$ cat src/rtl/vga_snapshot_manager.sv
// vga_snapshot_manager: per-frame copy of CPU registers, instruction and data words into aux display memory
// Ports: clock_in/reset_n_in (async active-low); v_sync_in rising edge starts a copy, falling edge while busy aborts;
//   instr_base_in/data_base_in first read addresses; cpu_content_in selected by one-hot content_enable_out;
//   instruction/data_address_out issue reads answered READ_LATENCY cycles later on *_memory_in;
//   aux_wr_out/aux_waddress_out/aux_data_out write port; busy_out, done_out pulse, sticky overrun_out.
module vga_snapshot_manager #(
   parameter int DATA_WIDTH           = 16,
   parameter int MEMORY_ADDRESS_WIDTH = 11,
   parameter int AUX_ADDRESS_WIDTH    = 6,
   parameter int CPU_ELEMENTS         = 10,
   parameter int INSTR_WORDS          = 10,
   parameter int DATA_WORDS           = 10,
   parameter int READ_LATENCY         = 1
) (
   input  logic                            clock_in,
   input  logic                            reset_n_in,
   input  logic                            v_sync_in,
   input  logic [MEMORY_ADDRESS_WIDTH-1:0] instr_base_in,
   input  logic [MEMORY_ADDRESS_WIDTH-1:0] data_base_in,
   input  logic [DATA_WIDTH-1:0]           cpu_content_in,
   input  logic [DATA_WIDTH-1:0]           instruction_memory_in,
   input  logic [DATA_WIDTH-1:0]           data_memory_in,
   output logic [CPU_ELEMENTS-1:0]         content_enable_out,
   output logic [MEMORY_ADDRESS_WIDTH-1:0] instruction_address_out,
   output logic [MEMORY_ADDRESS_WIDTH-1:0] data_address_out,
   output logic                            aux_wr_out,
   output logic [AUX_ADDRESS_WIDTH-1:0]    aux_waddress_out,
   output logic [DATA_WIDTH-1:0]           aux_data_out,
   output logic                            busy_out,
   output logic                            done_out,
   output logic                            overrun_out
);
   typedef enum logic [2:0] {IDLE, CPU, INSTR, DATA, DRAIN} state_t;
   localparam logic [AUX_ADDRESS_WIDTH-1:0] LAST_CPU   = AUX_ADDRESS_WIDTH'(CPU_ELEMENTS - 1);
   localparam logic [AUX_ADDRESS_WIDTH-1:0] LAST_INSTR = AUX_ADDRESS_WIDTH'(CPU_ELEMENTS + INSTR_WORDS - 1);
   localparam logic [AUX_ADDRESS_WIDTH-1:0] LAST_DATA  = AUX_ADDRESS_WIDTH'(CPU_ELEMENTS + INSTR_WORDS + DATA_WORDS - 1);
   state_t                            state_q, state_d;
   logic                              vs_q, start, abort, fin, issue, empty;
   logic [AUX_ADDRESS_WIDTH-1:0]      idx_q;
   logic [MEMORY_ADDRESS_WIDTH-1:0]   ia_q, da_q;
   logic [READ_LATENCY-1:0]           pv_q, ps_q;
   logic [AUX_ADDRESS_WIDTH-1:0]      pa_q [READ_LATENCY];
   logic                              wr_q, done_q, ovr_q;
   logic [AUX_ADDRESS_WIDTH-1:0]      aa_q;
   logic [DATA_WIDTH-1:0]             ad_q;
   // idx_q is the aux address of the element handled this cycle; it runs across all three phases
   assign start = v_sync_in && !vs_q && state_q == IDLE;
   assign issue = state_q == INSTR || state_q == DATA;
   assign empty = pv_q == '0;
   // an empty pipeline in DRAIN means the final write is on the port now, so completion beats a falling v_sync
   assign fin   = state_q == DRAIN && empty;
   assign abort = state_q != IDLE && !v_sync_in && !fin;
   always_ff @(posedge clock_in or negedge reset_n_in) begin
      if (!reset_n_in) state_q <= IDLE;
      else state_q <= state_d;
   end
   always_comb begin
      state_d = state_q;
      if (abort) state_d = IDLE;
      else case (state_q)
         IDLE:    state_d = start ? CPU : IDLE;
         CPU:     state_d = idx_q == LAST_CPU ? INSTR : CPU;
         INSTR:   state_d = idx_q == LAST_INSTR ? DATA : INSTR;
         DATA:    state_d = idx_q == LAST_DATA ? DRAIN : DATA;
         DRAIN:   state_d = empty ? IDLE : DRAIN;
         default: state_d = IDLE;
      endcase
   end
   always_comb begin
      content_enable_out = state_q == CPU ? CPU_ELEMENTS'(1) << idx_q : '0;
      busy_out           = state_q != IDLE;
   end
   always_ff @(posedge clock_in or negedge reset_n_in) begin
      if (!reset_n_in) begin
         vs_q   <= 1'b0;
         idx_q  <= '0;
         ia_q   <= '0;
         da_q   <= '0;
         pv_q   <= '0;
         ps_q   <= '0;
         for (int i = 0; i < READ_LATENCY; i++) pa_q[i] <= '0;
         wr_q   <= 1'b0;
         aa_q   <= '0;
         ad_q   <= '0;
         done_q <= 1'b0;
         ovr_q  <= 1'b0;
      end else begin
         vs_q    <= v_sync_in;
         done_q  <= fin;
         wr_q    <= 1'b0;
         pv_q[0] <= issue;
         ps_q[0] <= state_q == DATA;
         pa_q[0] <= idx_q;
         for (int i = 1; i < READ_LATENCY; i++) begin
            pv_q[i] <= pv_q[i-1];
            ps_q[i] <= ps_q[i-1];
            pa_q[i] <= pa_q[i-1];
         end
         if (state_q inside {CPU, INSTR, DATA}) idx_q <= idx_q + 1'b1;
         if (state_q == INSTR && idx_q != LAST_INSTR) ia_q <= ia_q + 1'b1;
         if (state_q == DATA && idx_q != LAST_DATA) da_q <= da_q + 1'b1;
         if (state_q == CPU) begin
            wr_q <= 1'b1;
            aa_q <= idx_q;
            ad_q <= cpu_content_in;
         end
         if (pv_q[READ_LATENCY-1]) begin
            wr_q <= 1'b1;
            aa_q <= pa_q[READ_LATENCY-1];
            ad_q <= ps_q[READ_LATENCY-1] ? data_memory_in : instruction_memory_in;
         end
         if (start) begin
            idx_q <= '0;
            ia_q  <= instr_base_in;
            da_q  <= data_base_in;
            ovr_q <= 1'b0;
         end
         if (abort) begin
            wr_q  <= 1'b0;
            pv_q  <= '0;
            ovr_q <= 1'b1;
         end
      end
   end
   assign instruction_address_out = ia_q;
   assign data_address_out        = da_q;
   assign aux_wr_out              = wr_q;
   assign aux_waddress_out        = aa_q;
   assign aux_data_out            = ad_q;
   assign done_out                = done_q;
   assign overrun_out             = ovr_q;
endmodule
$ cat config.mk
export PLATFORM = ihp-sg13g2
export DESIGN_NAME = vga_snapshot_manager
export DESIGN_NICKNAME = d
export VERILOG_FILES = /design/src/rtl/vga_snapshot_manager.sv
export SDC_FILE = /design/constraint.sdc
export NUM_CORES = 1
export LEC_CHECK = 0
export BUFFER_PORTS_ARGS = -buffer_cell sg13g2_buf_2
export CAP_MARGIN = 15
export CORE_ASPECT_RATIO = 0.75
export CORE_MARGIN = 20
export CORE_UTILIZATION = 30
export DETAILED_ROUTE_END_ITERATION = 10
export GPL_TIMING_DRIVEN = 0
export PLACE_DENSITY = 0.55
export SYNTH_ARGS = -nofsm -noshare
export SYNTH_HDL_FRONTEND = slang
export SYNTH_SLANG_ARGS = --single-unit
$ cat constraint.sdc
create_clock -name clock_in -period 1.3 [get_ports clock_in]
set_input_delay 0.325 -clock clock_in [delete_from_list [all_inputs] [get_ports clock_in]]
set_output_delay 0.325 -clock clock_in [all_outputs]
set_load 0.005 [all_outputs]
==> results of run 1 <==
-- cell type report --
type / count / area (um2) / area share (%)
inverter: 8 / 47.2 / 0.533
clock inverter: 15 / 81.6 / 0.922
multi-input combinational: 265 / 2880 / 32.6
sequential: 65 / 3190 / 36.0
clock buffer: 17 / 749 / 8.46
timing repair buffer: 190 / 1740 / 19.7
buffer: 21 / 161 / 1.82
-- placed cells by master (no fill, tap or decap), types with 6 or more instances in the layout --
cell type,netlist,routed
nor3_2,0,7
xor2_1,14,14
buf_4,0,11
nand2_1,11,8
nand4_1,6,6
inv_1,8,21
xnor2_1,9,9
buf_2,4,143
and2_1,12,12
a21oi_1,48,47
nor2_1,48,43
nand3_1,11,11
dfrbpq_1,65,62
nand2b_1,20,19
mux2_1,26,26
o21ai_1,23,23
buf_1,19,55
buf_16,0,16
-- how the worst max path moves through the flow --
stage	from	slack [ns]	end	cells after the start
finish	state_q[0]$_DFF_PN0_	-0.16	content_enable_out[5]	7
global route	state_q[0]$_DFF_PN0_	-0.25	content_enable_out[0]	6
CTS	state_q[0]$_DFF_PN0_	-0.17	content_enable_out[5]	7
detailed placement	state_q[2]$_DFF_PN0_	-0.27	instruction_address_out[7]$_DFFE_PN0P_	8
global placement	reset_n_in	-0.14	aux_waddress_out[3]$_DFFE_PN0P_	1
floorplan	instruction_address_out[2]$_DFFE_PN0P_	0.18	instruction_address_out[10]$_DFFE_PN0P_	5
-- stage by stage --
| stage | TNS [ns] | hold slack (ns) | cells | setup slack, ns | area, um2 |
|---|---|---|---|---|---|
| after floorplan | 0 | 0.192 | 361 | 0.183 | 6140 |
| after global placement | -9.69 | 0.193 | 491 | -0.142 | 7320 |
| after detailed placement | -6.35 | 0.195 | 523 | -0.267 | 7560 |
| after CTS | -1.39 | 0.145 | 575 | -0.171 | 8740 |
| after global routing | -2.05 | 0.142 | 581 | -0.246 | 8850 |
| final | -1.26 | 0.159 | 581 | -0.156 | 8850 |
-- flip-flops by register name, summed over array words and instances, names as in the netlist --
name                     cells
overrun_out                  1
idx_q                        6
aux_data_out                16
instruction_address_out     11
ps_q                         1
done_out                     1
aux_wr_out                   1
aux_waddress_out             6
pa_q                         6
data_address_out            11
state_q                      3
pv_q                         1
vs_q                         1
-- logic make-up (layout without fill, tap and decap cells) --
| family | count (synthesis) | count (layout) | synth area share, % |
|---|---|---|---|
| flops | 65 | 65 | 51.8 |
| xor+xnor | 23 | 23 | 5.43 |
| simple gates | 142 | 142 | 20.4 |
| compound gates | 74 | 74 | 11.1 |
| mux | 26 | 26 | 7.68 |
| buf+inv | 31 | 251 | 3.54 |
-- power by group through the flow --
stage	Sequential (mW)	Clock [mW]	Combinational, mW
2_1_floorplan	4.11	0	1.35
3_3_place_gp	4.15	0	2.32
3_5_place_dp	4.16	0	2.43
4_1_cts	4.14	2.69	2.66
5_1_grt	4.21	2.78	2.99
6_report	4.14	2.65	2.69
-- layer usage --
layer	GRT usage (%)	part of all wire [%]	wire length [um]	up-vias
Metal1	-	-	-	1725
Metal2	14.2	48	7920	1478
Metal3	12.2	51	8330	55
Metal4	0	1.3	207	2
Metal5	0	0.085	14	-
-- what timing repair did --
action	4_1_cts	5_1_grt
pin swaps	13	11
setup endpoints to repair	50	33
setup buffers	21	7
resized for setup	38	17
==> metrics, run 1 <==
PwrDens 1070 mW/mm2; Peak VDD IR 15100 uV; Worst path most repeated cell nor2b_2; final cycle utilization of the critical path 112%; Area contributors post-synth dfrbpq_1 52%, mux2_1 7.7%, a21oi_1 7.1%; drt pass-1 iters 4; core footprint 0.0199 mm2; max-fanout violation count 1; CP Max Fanout 4; synth cell count leaders 65 x dfrbpq_1, 48 x a21oi_1, 48 x nor2_1; Clock Path Buffers 2; routed wire length 16500 um; Post-CTS Hold Fix Bufs 0; I/O Buffers 130; n_taps 0; Netlist cell types 26; Post-Syn Nets 434; CTS Root Cell buf_8; hold depth 1; Die Footprint 0.0336 mm2; top cell type by total area after synthesis dfrbpq_1; H-tree depth 4; HP Start v_sync_in; count leader, synth dfrbpq_1; synthesized area per cell 17.0 um2; Slowest cell on crit path dfrbpq_2; Seq pwr share 43.7%; crit path launch type flip-flop; CTS tree built; Synth top area share 51.8%; violated checks fanout limit, setup timing; GRT Residual Overflow 0; global-route wire length before repair 24500 um; Fillers 1221; Clk network pwr share 27.9%; NumNets Final 641; required time of the critical path 0.98 ns; YS warnings 1; initial core utilization 30.8%; Lkg Pwr 750 nW; drt wl/cell 28.4 um; Pwr Total 9.47 mW; Remaining DRCs 0; IO Count 131; max-slew violation count 0; Final Hold Fails 0; die height 164 um; Row Count 32; Most used DFF post-synth dfrbpq_1; Inserted Clock Buffers 17; critical path's top delay family simple AND/OR/NAND/NOR gates; post-DP HPWL 13000 um; final worst slack -0.156 ns; Sw Share 25.1%; Worst-Skew Late Latency 0.30 ns; Slowest Stage Delay on Critical Path 0.18 ns; status finished, violations left; Reg2Reg Setup Slack 0.04 ns; sequential cell area fraction in the yosys report 51.8%; cell count after synthesis 361; Hold Path Sink vs_q$_DFF_PN0_; min cycle time layout 1.46 ns; Yosys reg bits 65; RSZ-0062 raised after global routing true; largest net degree at the start of global routing 17; DR vias 3260; Worst Tran Pin Value 0.271 ns; Cell Int Power 7.09 mW; utilization after layout 44.5%; R2R depth 8; clk slew on worst S/H paths 0.03 ns; NetSw 2.38 mW; vias per cell 5.61; synth-to-layout area growth 44.1%; combinational share of power 28.4%; post-route ant nets 0; vias in the first global route 3518; total track usage 6.55%; Arr. time, crit path 1.13 ns; die width 205 um; share of layout cells above drive strength 1 34.9%; worst r2r src idx_q[5]$_DFFE_PN0P_; cells along the critical path nor2b_2, nor2b_2, nand3_1, buf_4, buf_1, nor2_2, buf_2; CP Buf/Inv Count 3; worst rel slew slack 89.2%; number of max-cap violations 0; crit path kind flip-flop to output port; DRT iter0 DRCs 141; final setup fails 10; ANT cells 0; CP endpoint kind output port; Final GP Congestion 0.570; initial antenna violation count 0; Layout Skew 0.0113 ns; FMAX 687 MHz; r2r endpoint instruction_address_out[3]$_DFFE_PN0P_; Netlist Area Pre-Place 0.00614 mm2; clock sink count 65; HP Class input pin to flip-flop
(Power assumes the default switching activity.)
==> run 2: changes to the inputs <==
CORE_UTILIZATION = 39   (was 30)
PLACE_DENSITY = 0.68   (was 0.55)
==> metrics, run 2 (synthesized netlist as in run 1, its figures left out) <==
status finished, violations left; violated checks fanout limit, setup timing; Hold Path Sink vs_q$_DFF_PN0_; Post-Route Setup TNS -2.06 ns; drt pass-1 iters 4; clk slew on worst S/H paths 0.03 ns; die height 149 um; drt wl/cell 28.1 um; HP Class input pin to flip-flop; grt peak-use layer Metal2; I/O Buffers 130; max-slew violation count 0; final cycle utilization of the critical path 121%; Cell Int Power 7.19 mW; grt Metal2 use 18.2%; global-route wire length before repair 24300 um; cells along the critical path nor2b_2, nor2b_2, nand3_1, buf_1, nor3_2, buf_2; Sw Share 25.6%; FMAX 637 MHz; CTS tree built; Clock Path Buffers 2; worst r2r src state_q[0]$_DFF_PN0_; Row Count 28; hold depth 1; combinational share of power 29.6%; IO Count 131; NetSw 2.48 mW; final worst slack -0.271 ns; min cycle time layout 1.57 ns; GRT Residual Overflow 0; CP endpoint kind output port; crit path launch type flip-flop; vias per cell 5.75; max reg flops 16; CP Max Fanout 4; DR vias 3382; vias in the first global route 3534; Remaining DRCs 0; Layout Skew 0.00617 ns; n_taps 0; most frequent cells in the layout 143 x buf_2, 62 x dfrbpq_1, 57 x buf_1; NumNets Final 648; Peak VDD IR 13200 uV; ANT cells 0; Die Footprint 0.0275 mm2; Worst Tran Pin Value 0.259 ns; number of max-cap violations 0; core footprint 0.0153 mm2; Slowest Stage Delay on Critical Path 0.19 ns; r2r endpoint data_address_out[9]$_DFFE_PN0P_; Final Hold Fails 0; largest net degree at the start of global routing 17; utilization after layout 58.9%; share of layout cells above drive strength 1 36.1%; final setup fails 13; Inserted Clock Buffers 17; Seq pwr share 43.0%; GR Util Metal4 0.0999%; H-tree depth 4; Post-CTS Hold Fix Bufs 0; Final GP Congestion 0.560; crit path kind flip-flop to output port; post-DP HPWL 12600 um; Reg2Reg Setup Slack -0.02 ns; DRT iter0 DRCs 168; Slowest cell on crit path dfrbpq_2; die width 185 um; PwrDens 1070 mW/mm2; routed wire length 16500 um; CTS Root Cell buf_8; Clk network pwr share 27.5%; HP Start v_sync_in; critical path's top delay family simple AND/OR/NAND/NOR gates; required time of the critical path 0.98 ns; post-route ant nets 0; initial antenna violation count 0; RSZ-0062 raised after global routing true; max-fanout violation count 1; initial core utilization 40.2%; worst rel slew slack 89.7%; R2R depth 10; synth-to-layout area growth 46.7%; clock sink count 65; total track usage 7.93%; Arr. time, crit path 1.25 ns; CP Buf/Inv Count 2; Lkg Pwr 460 nW; Metal3 Usage GRT 13.8%; Worst path most repeated cell nor2b_2; Worst-Skew Late Latency 0.29 ns; commonest non-fill, non-tap cell in the layout buf_2
[run 2: how the worst max path moves through the flow]
stage / from / end / cells after the start
2_1_floorplan: instruction_address_out[2]$_DFFE_PN0P_ / instruction_address_out[10]$_DFFE_PN0P_ / 5
3_3_place_gp: reset_n_in / aux_waddress_out[3]$_DFFE_PN0P_ / 1
3_5_place_dp: idx_q[1]$_DFFE_PN0P_ / data_address_out[9]$_DFFE_PN0P_ / 9
4_1_cts: state_q[0]$_DFF_PN0_ / content_enable_out[4] / 5
5_1_grt: state_q[0]$_DFF_PN0_ / content_enable_out[7] / 6
6_report: state_q[0]$_DFF_PN0_ / content_enable_out[7] / 6
[run 2: layer usage]
layer | wire length [um] | vias up
Metal2 | 8160 | 1581
Metal4 | 324 | 0
Metal1 | - | 1726
Metal3 | 8070 | 75
Metal5 | 0 | -
[run 2: cell type report]
| class | instances | area (um2) |
|---|---|---|
| buffer | 21 | 161 |
| clock buffer | 17 | 749 |
| clock inverter | 15 | 81.6 |
| fill | 817 | 6280 |
| inverter | 8 | 45.4 |
| multi-input combinational | 265 | 2910 |
| sequential | 65 | 3190 |
| timing repair buffer | 197 | 1870 |
[run 2: stage by stage]
stage	area, um2	total power [mW]	hold WS (ns)	setup WS (ns)	instances
final	9010	9.66	0.164	-0.271	588
after global routing	9010	10.1	0.151	-0.319	588
after CTS	8760	9.46	0.147	-0.209	585
after detailed placement	7560	6.59	0.193	-0.217	523
after global placement	7320	6.43	0.193	-0.106	491
after floorplan	6140	5.45	0.192	0.183	361
[run 2: power groups by stage]
stage / Combinational, mW / Sequential, mW / Clock [mW]
detailed placement: 2.42 / 4.17 / 0
floorplan: 1.35 / 4.11 / 0
global route: 3.11 / 4.21 / 2.77
global placement: 2.29 / 4.14 / 0
CTS: 2.63 / 4.15 / 2.68
finish: 2.86 / 4.15 / 2.65
[run 2: repair_timing]
action / CTS / global route
setup buffers: 32 / 11
endpoints found under the hold margin: 0 / 0
pin swaps: 12 / 16
endpoints found under the setup margin: 43 / 51
gates resized for setup: 31 / 43
cloned: 0 / 0
==> run 3: changes to the inputs <==
CORE_MARGIN = 25   (was 20)
GPL_TIMING_DRIVEN = default   (was 0)
==> metrics, run 3 (synthesized netlist as in run 1, its figures left out) <==
Sw Share 25.1%; Die Footprint 0.0309 mm2; share of layout cells above drive strength 1 33.4%; DR vias 3192; I/O Buffers 130; HP Class input pin to flip-flop; Lkg Pwr 477 nW; Arr. time, crit path 1.19 ns; drt wl/cell 27.1 um; Cell Area, Placed 0.00759 mm2; FMAX 659 MHz; Worst Tran Pin Value 0.288 ns; Post-CTS Hold Fix Bufs 0; area used by multi-input combinational logic 0.00286 mm2; vias in the first global route 3404; commonest non-fill, non-tap cell in the layout buf_2; Peak VDD IR 9580 uV; final worst slack -0.217 ns; PwrDens 1070 mW/mm2; Final GP Congestion 0.587; final setup fails 11; drt pass-1 iters 4; sequential cell area 0.00319 mm2; CP endpoint kind output port; RSZ-0062 raised after global routing true; total track usage 6.55%; Fillers 828; CTS Root Cell buf_8; H-tree depth 4; max-slew violation count 0; Final Hold Fails 0; Layout Skew 0.0101 ns; required time of the critical path 0.98 ns; global-route wire length before repair 22900 um; initial antenna violation count 0; Clk network pwr share 28.2%; final cycle utilization of the critical path 117%; Cell Int Power 6.98 mW; utilization after layout 56.7%; max-fanout violation count 1; Worst-Skew Late Latency 0.30 ns; initial core utilization 40.2%; violated checks fanout limit, setup timing; clock sink count 65; combinational share of power 27.0%; min cycle time layout 1.52 ns; NumNets Final 626; Seq pwr share 44.8%; crit path launch type flip-flop; post-route ant nets 0; synth-to-layout area growth 41.2%; clk slew on worst S/H paths 0.03 ns; pre-CTS setup slack -0.0351 ns; largest net degree at the start of global routing 17; routed wire length 15300 um; CP Max Fanout 3; die height 159 um; ANT cells 0; NetSw 2.34 mW; Row Count 28; placed cells 519; max reg flops 16; status finished, violations left; IO Count 131; fin area 0.00868 mm2; n_taps 0; CTS tree built; Remaining DRCs 0; vias per cell 5.64; Post-Route Setup TNS -1.55 ns; Inserted Clock Buffers 17; worst rel slew slack 88.5%; die width 195 um; Post-Layout Cell Count 566; core footprint 0.0153 mm2; post-DP HPWL 12400 um; GRT Residual Overflow 0; Clock Path Buffers 2; most frequent cells in the layout 142 x buf_2, 63 x dfrbpq_1, 48 x buf_1; crit path kind flip-flop to output port; DRT iter0 DRCs 246; number of max-cap violations 0
run 3: repair_timing:
item,4_1_cts,5_1_grt
setup buffers,7,9
pin swaps,6,4
endpoints found under the setup margin,10,34
resized for setup,19,7
run 3: cell type report:
| type | count | share of cell area, % |
|---|---|---|
| multi-input combinational | 265 | 33.0 |
| timing repair buffer | 196 | 20.2 |
| inverter | 8 | 0.502 |
| clock inverter | 15 | 0.941 |
| clock buffer | 17 | 8.64 |
| sequential | 65 | 36.7 |
run 3: per-layer routing:
layer | wire (um) | track usage, % | vias to the layer above | part of all wire [%]
Metal5 | 0 | 0 | - | 0
Metal4 | 213 | 0.0422 | 0 | 1.4
Metal3 | 7940 | 12.1 | 53 | 52
Metal2 | 7160 | 14.2 | 1439 | 47
Metal1 | - | - | 1700 | -
run 3: metrics by stage:
stage / power [mW] / hold WS [ns]
6_report: 9.32 / 0.152
5_1_grt: 9.82 / 0.136
4_1_cts: 9.37 / 0.142
3_5_place_dp: 6.59 / 0.269
3_3_place_gp: 6.51 / 0.264
2_1_floorplan: 5.45 / 0.192
run 3: path summary, 6_finish.rpt:
path | start | endpoint | slack (ns) | cells after the start
max | state_q[0]$_DFF_PN0_ | content_enable_out[4] | -0.22 | 5
min | v_sync_in | vs_q$_DFF_PN0_ | 0.15 | 1
max reg2reg | state_q[0]$_DFF_PN0_ | data_address_out[6]$_DFFE_PN0P_ | 0.05 | 8
min reg2reg | pa_q[2]$_DFF_PN0_ | aux_waddress_out[2]$_DFFE_PN0P_ | 0.27 | 2
max in group asynchronous | reset_n_in | aux_wr_out$_DFF_PN0_ | 0.63 | 3
min in group asynchronous | reset_n_in | instruction_address_out[0]$_DFFE_PN0P_ | 0.28 | 1
run 3: worst max-delay path, cell delays in order, from the launching register on:
cell and delay, ns:
dfrbpq_1 0.18, nor2b_2 0.12, nor2b_2 0.14, nand3_1 0.16, nor4_1 0.18, buf_2 0.14
run 3: power by group through the flow:
| stage | Combinational [mW] | Clock [mW] | Sequential, mW |
|---|---|---|---|
| 6_report | 2.52 | 2.62 | 4.18 |
| 5_1_grt | 2.81 | 2.75 | 4.26 |
| 2_1_floorplan | 1.35 | 0 | 4.11 |
| 3_3_place_gp | 2.36 | 0 | 4.15 |
| 3_5_place_dp | 2.40 | 0 | 4.19 |
| 4_1_cts | 2.53 | 2.66 | 4.18 |
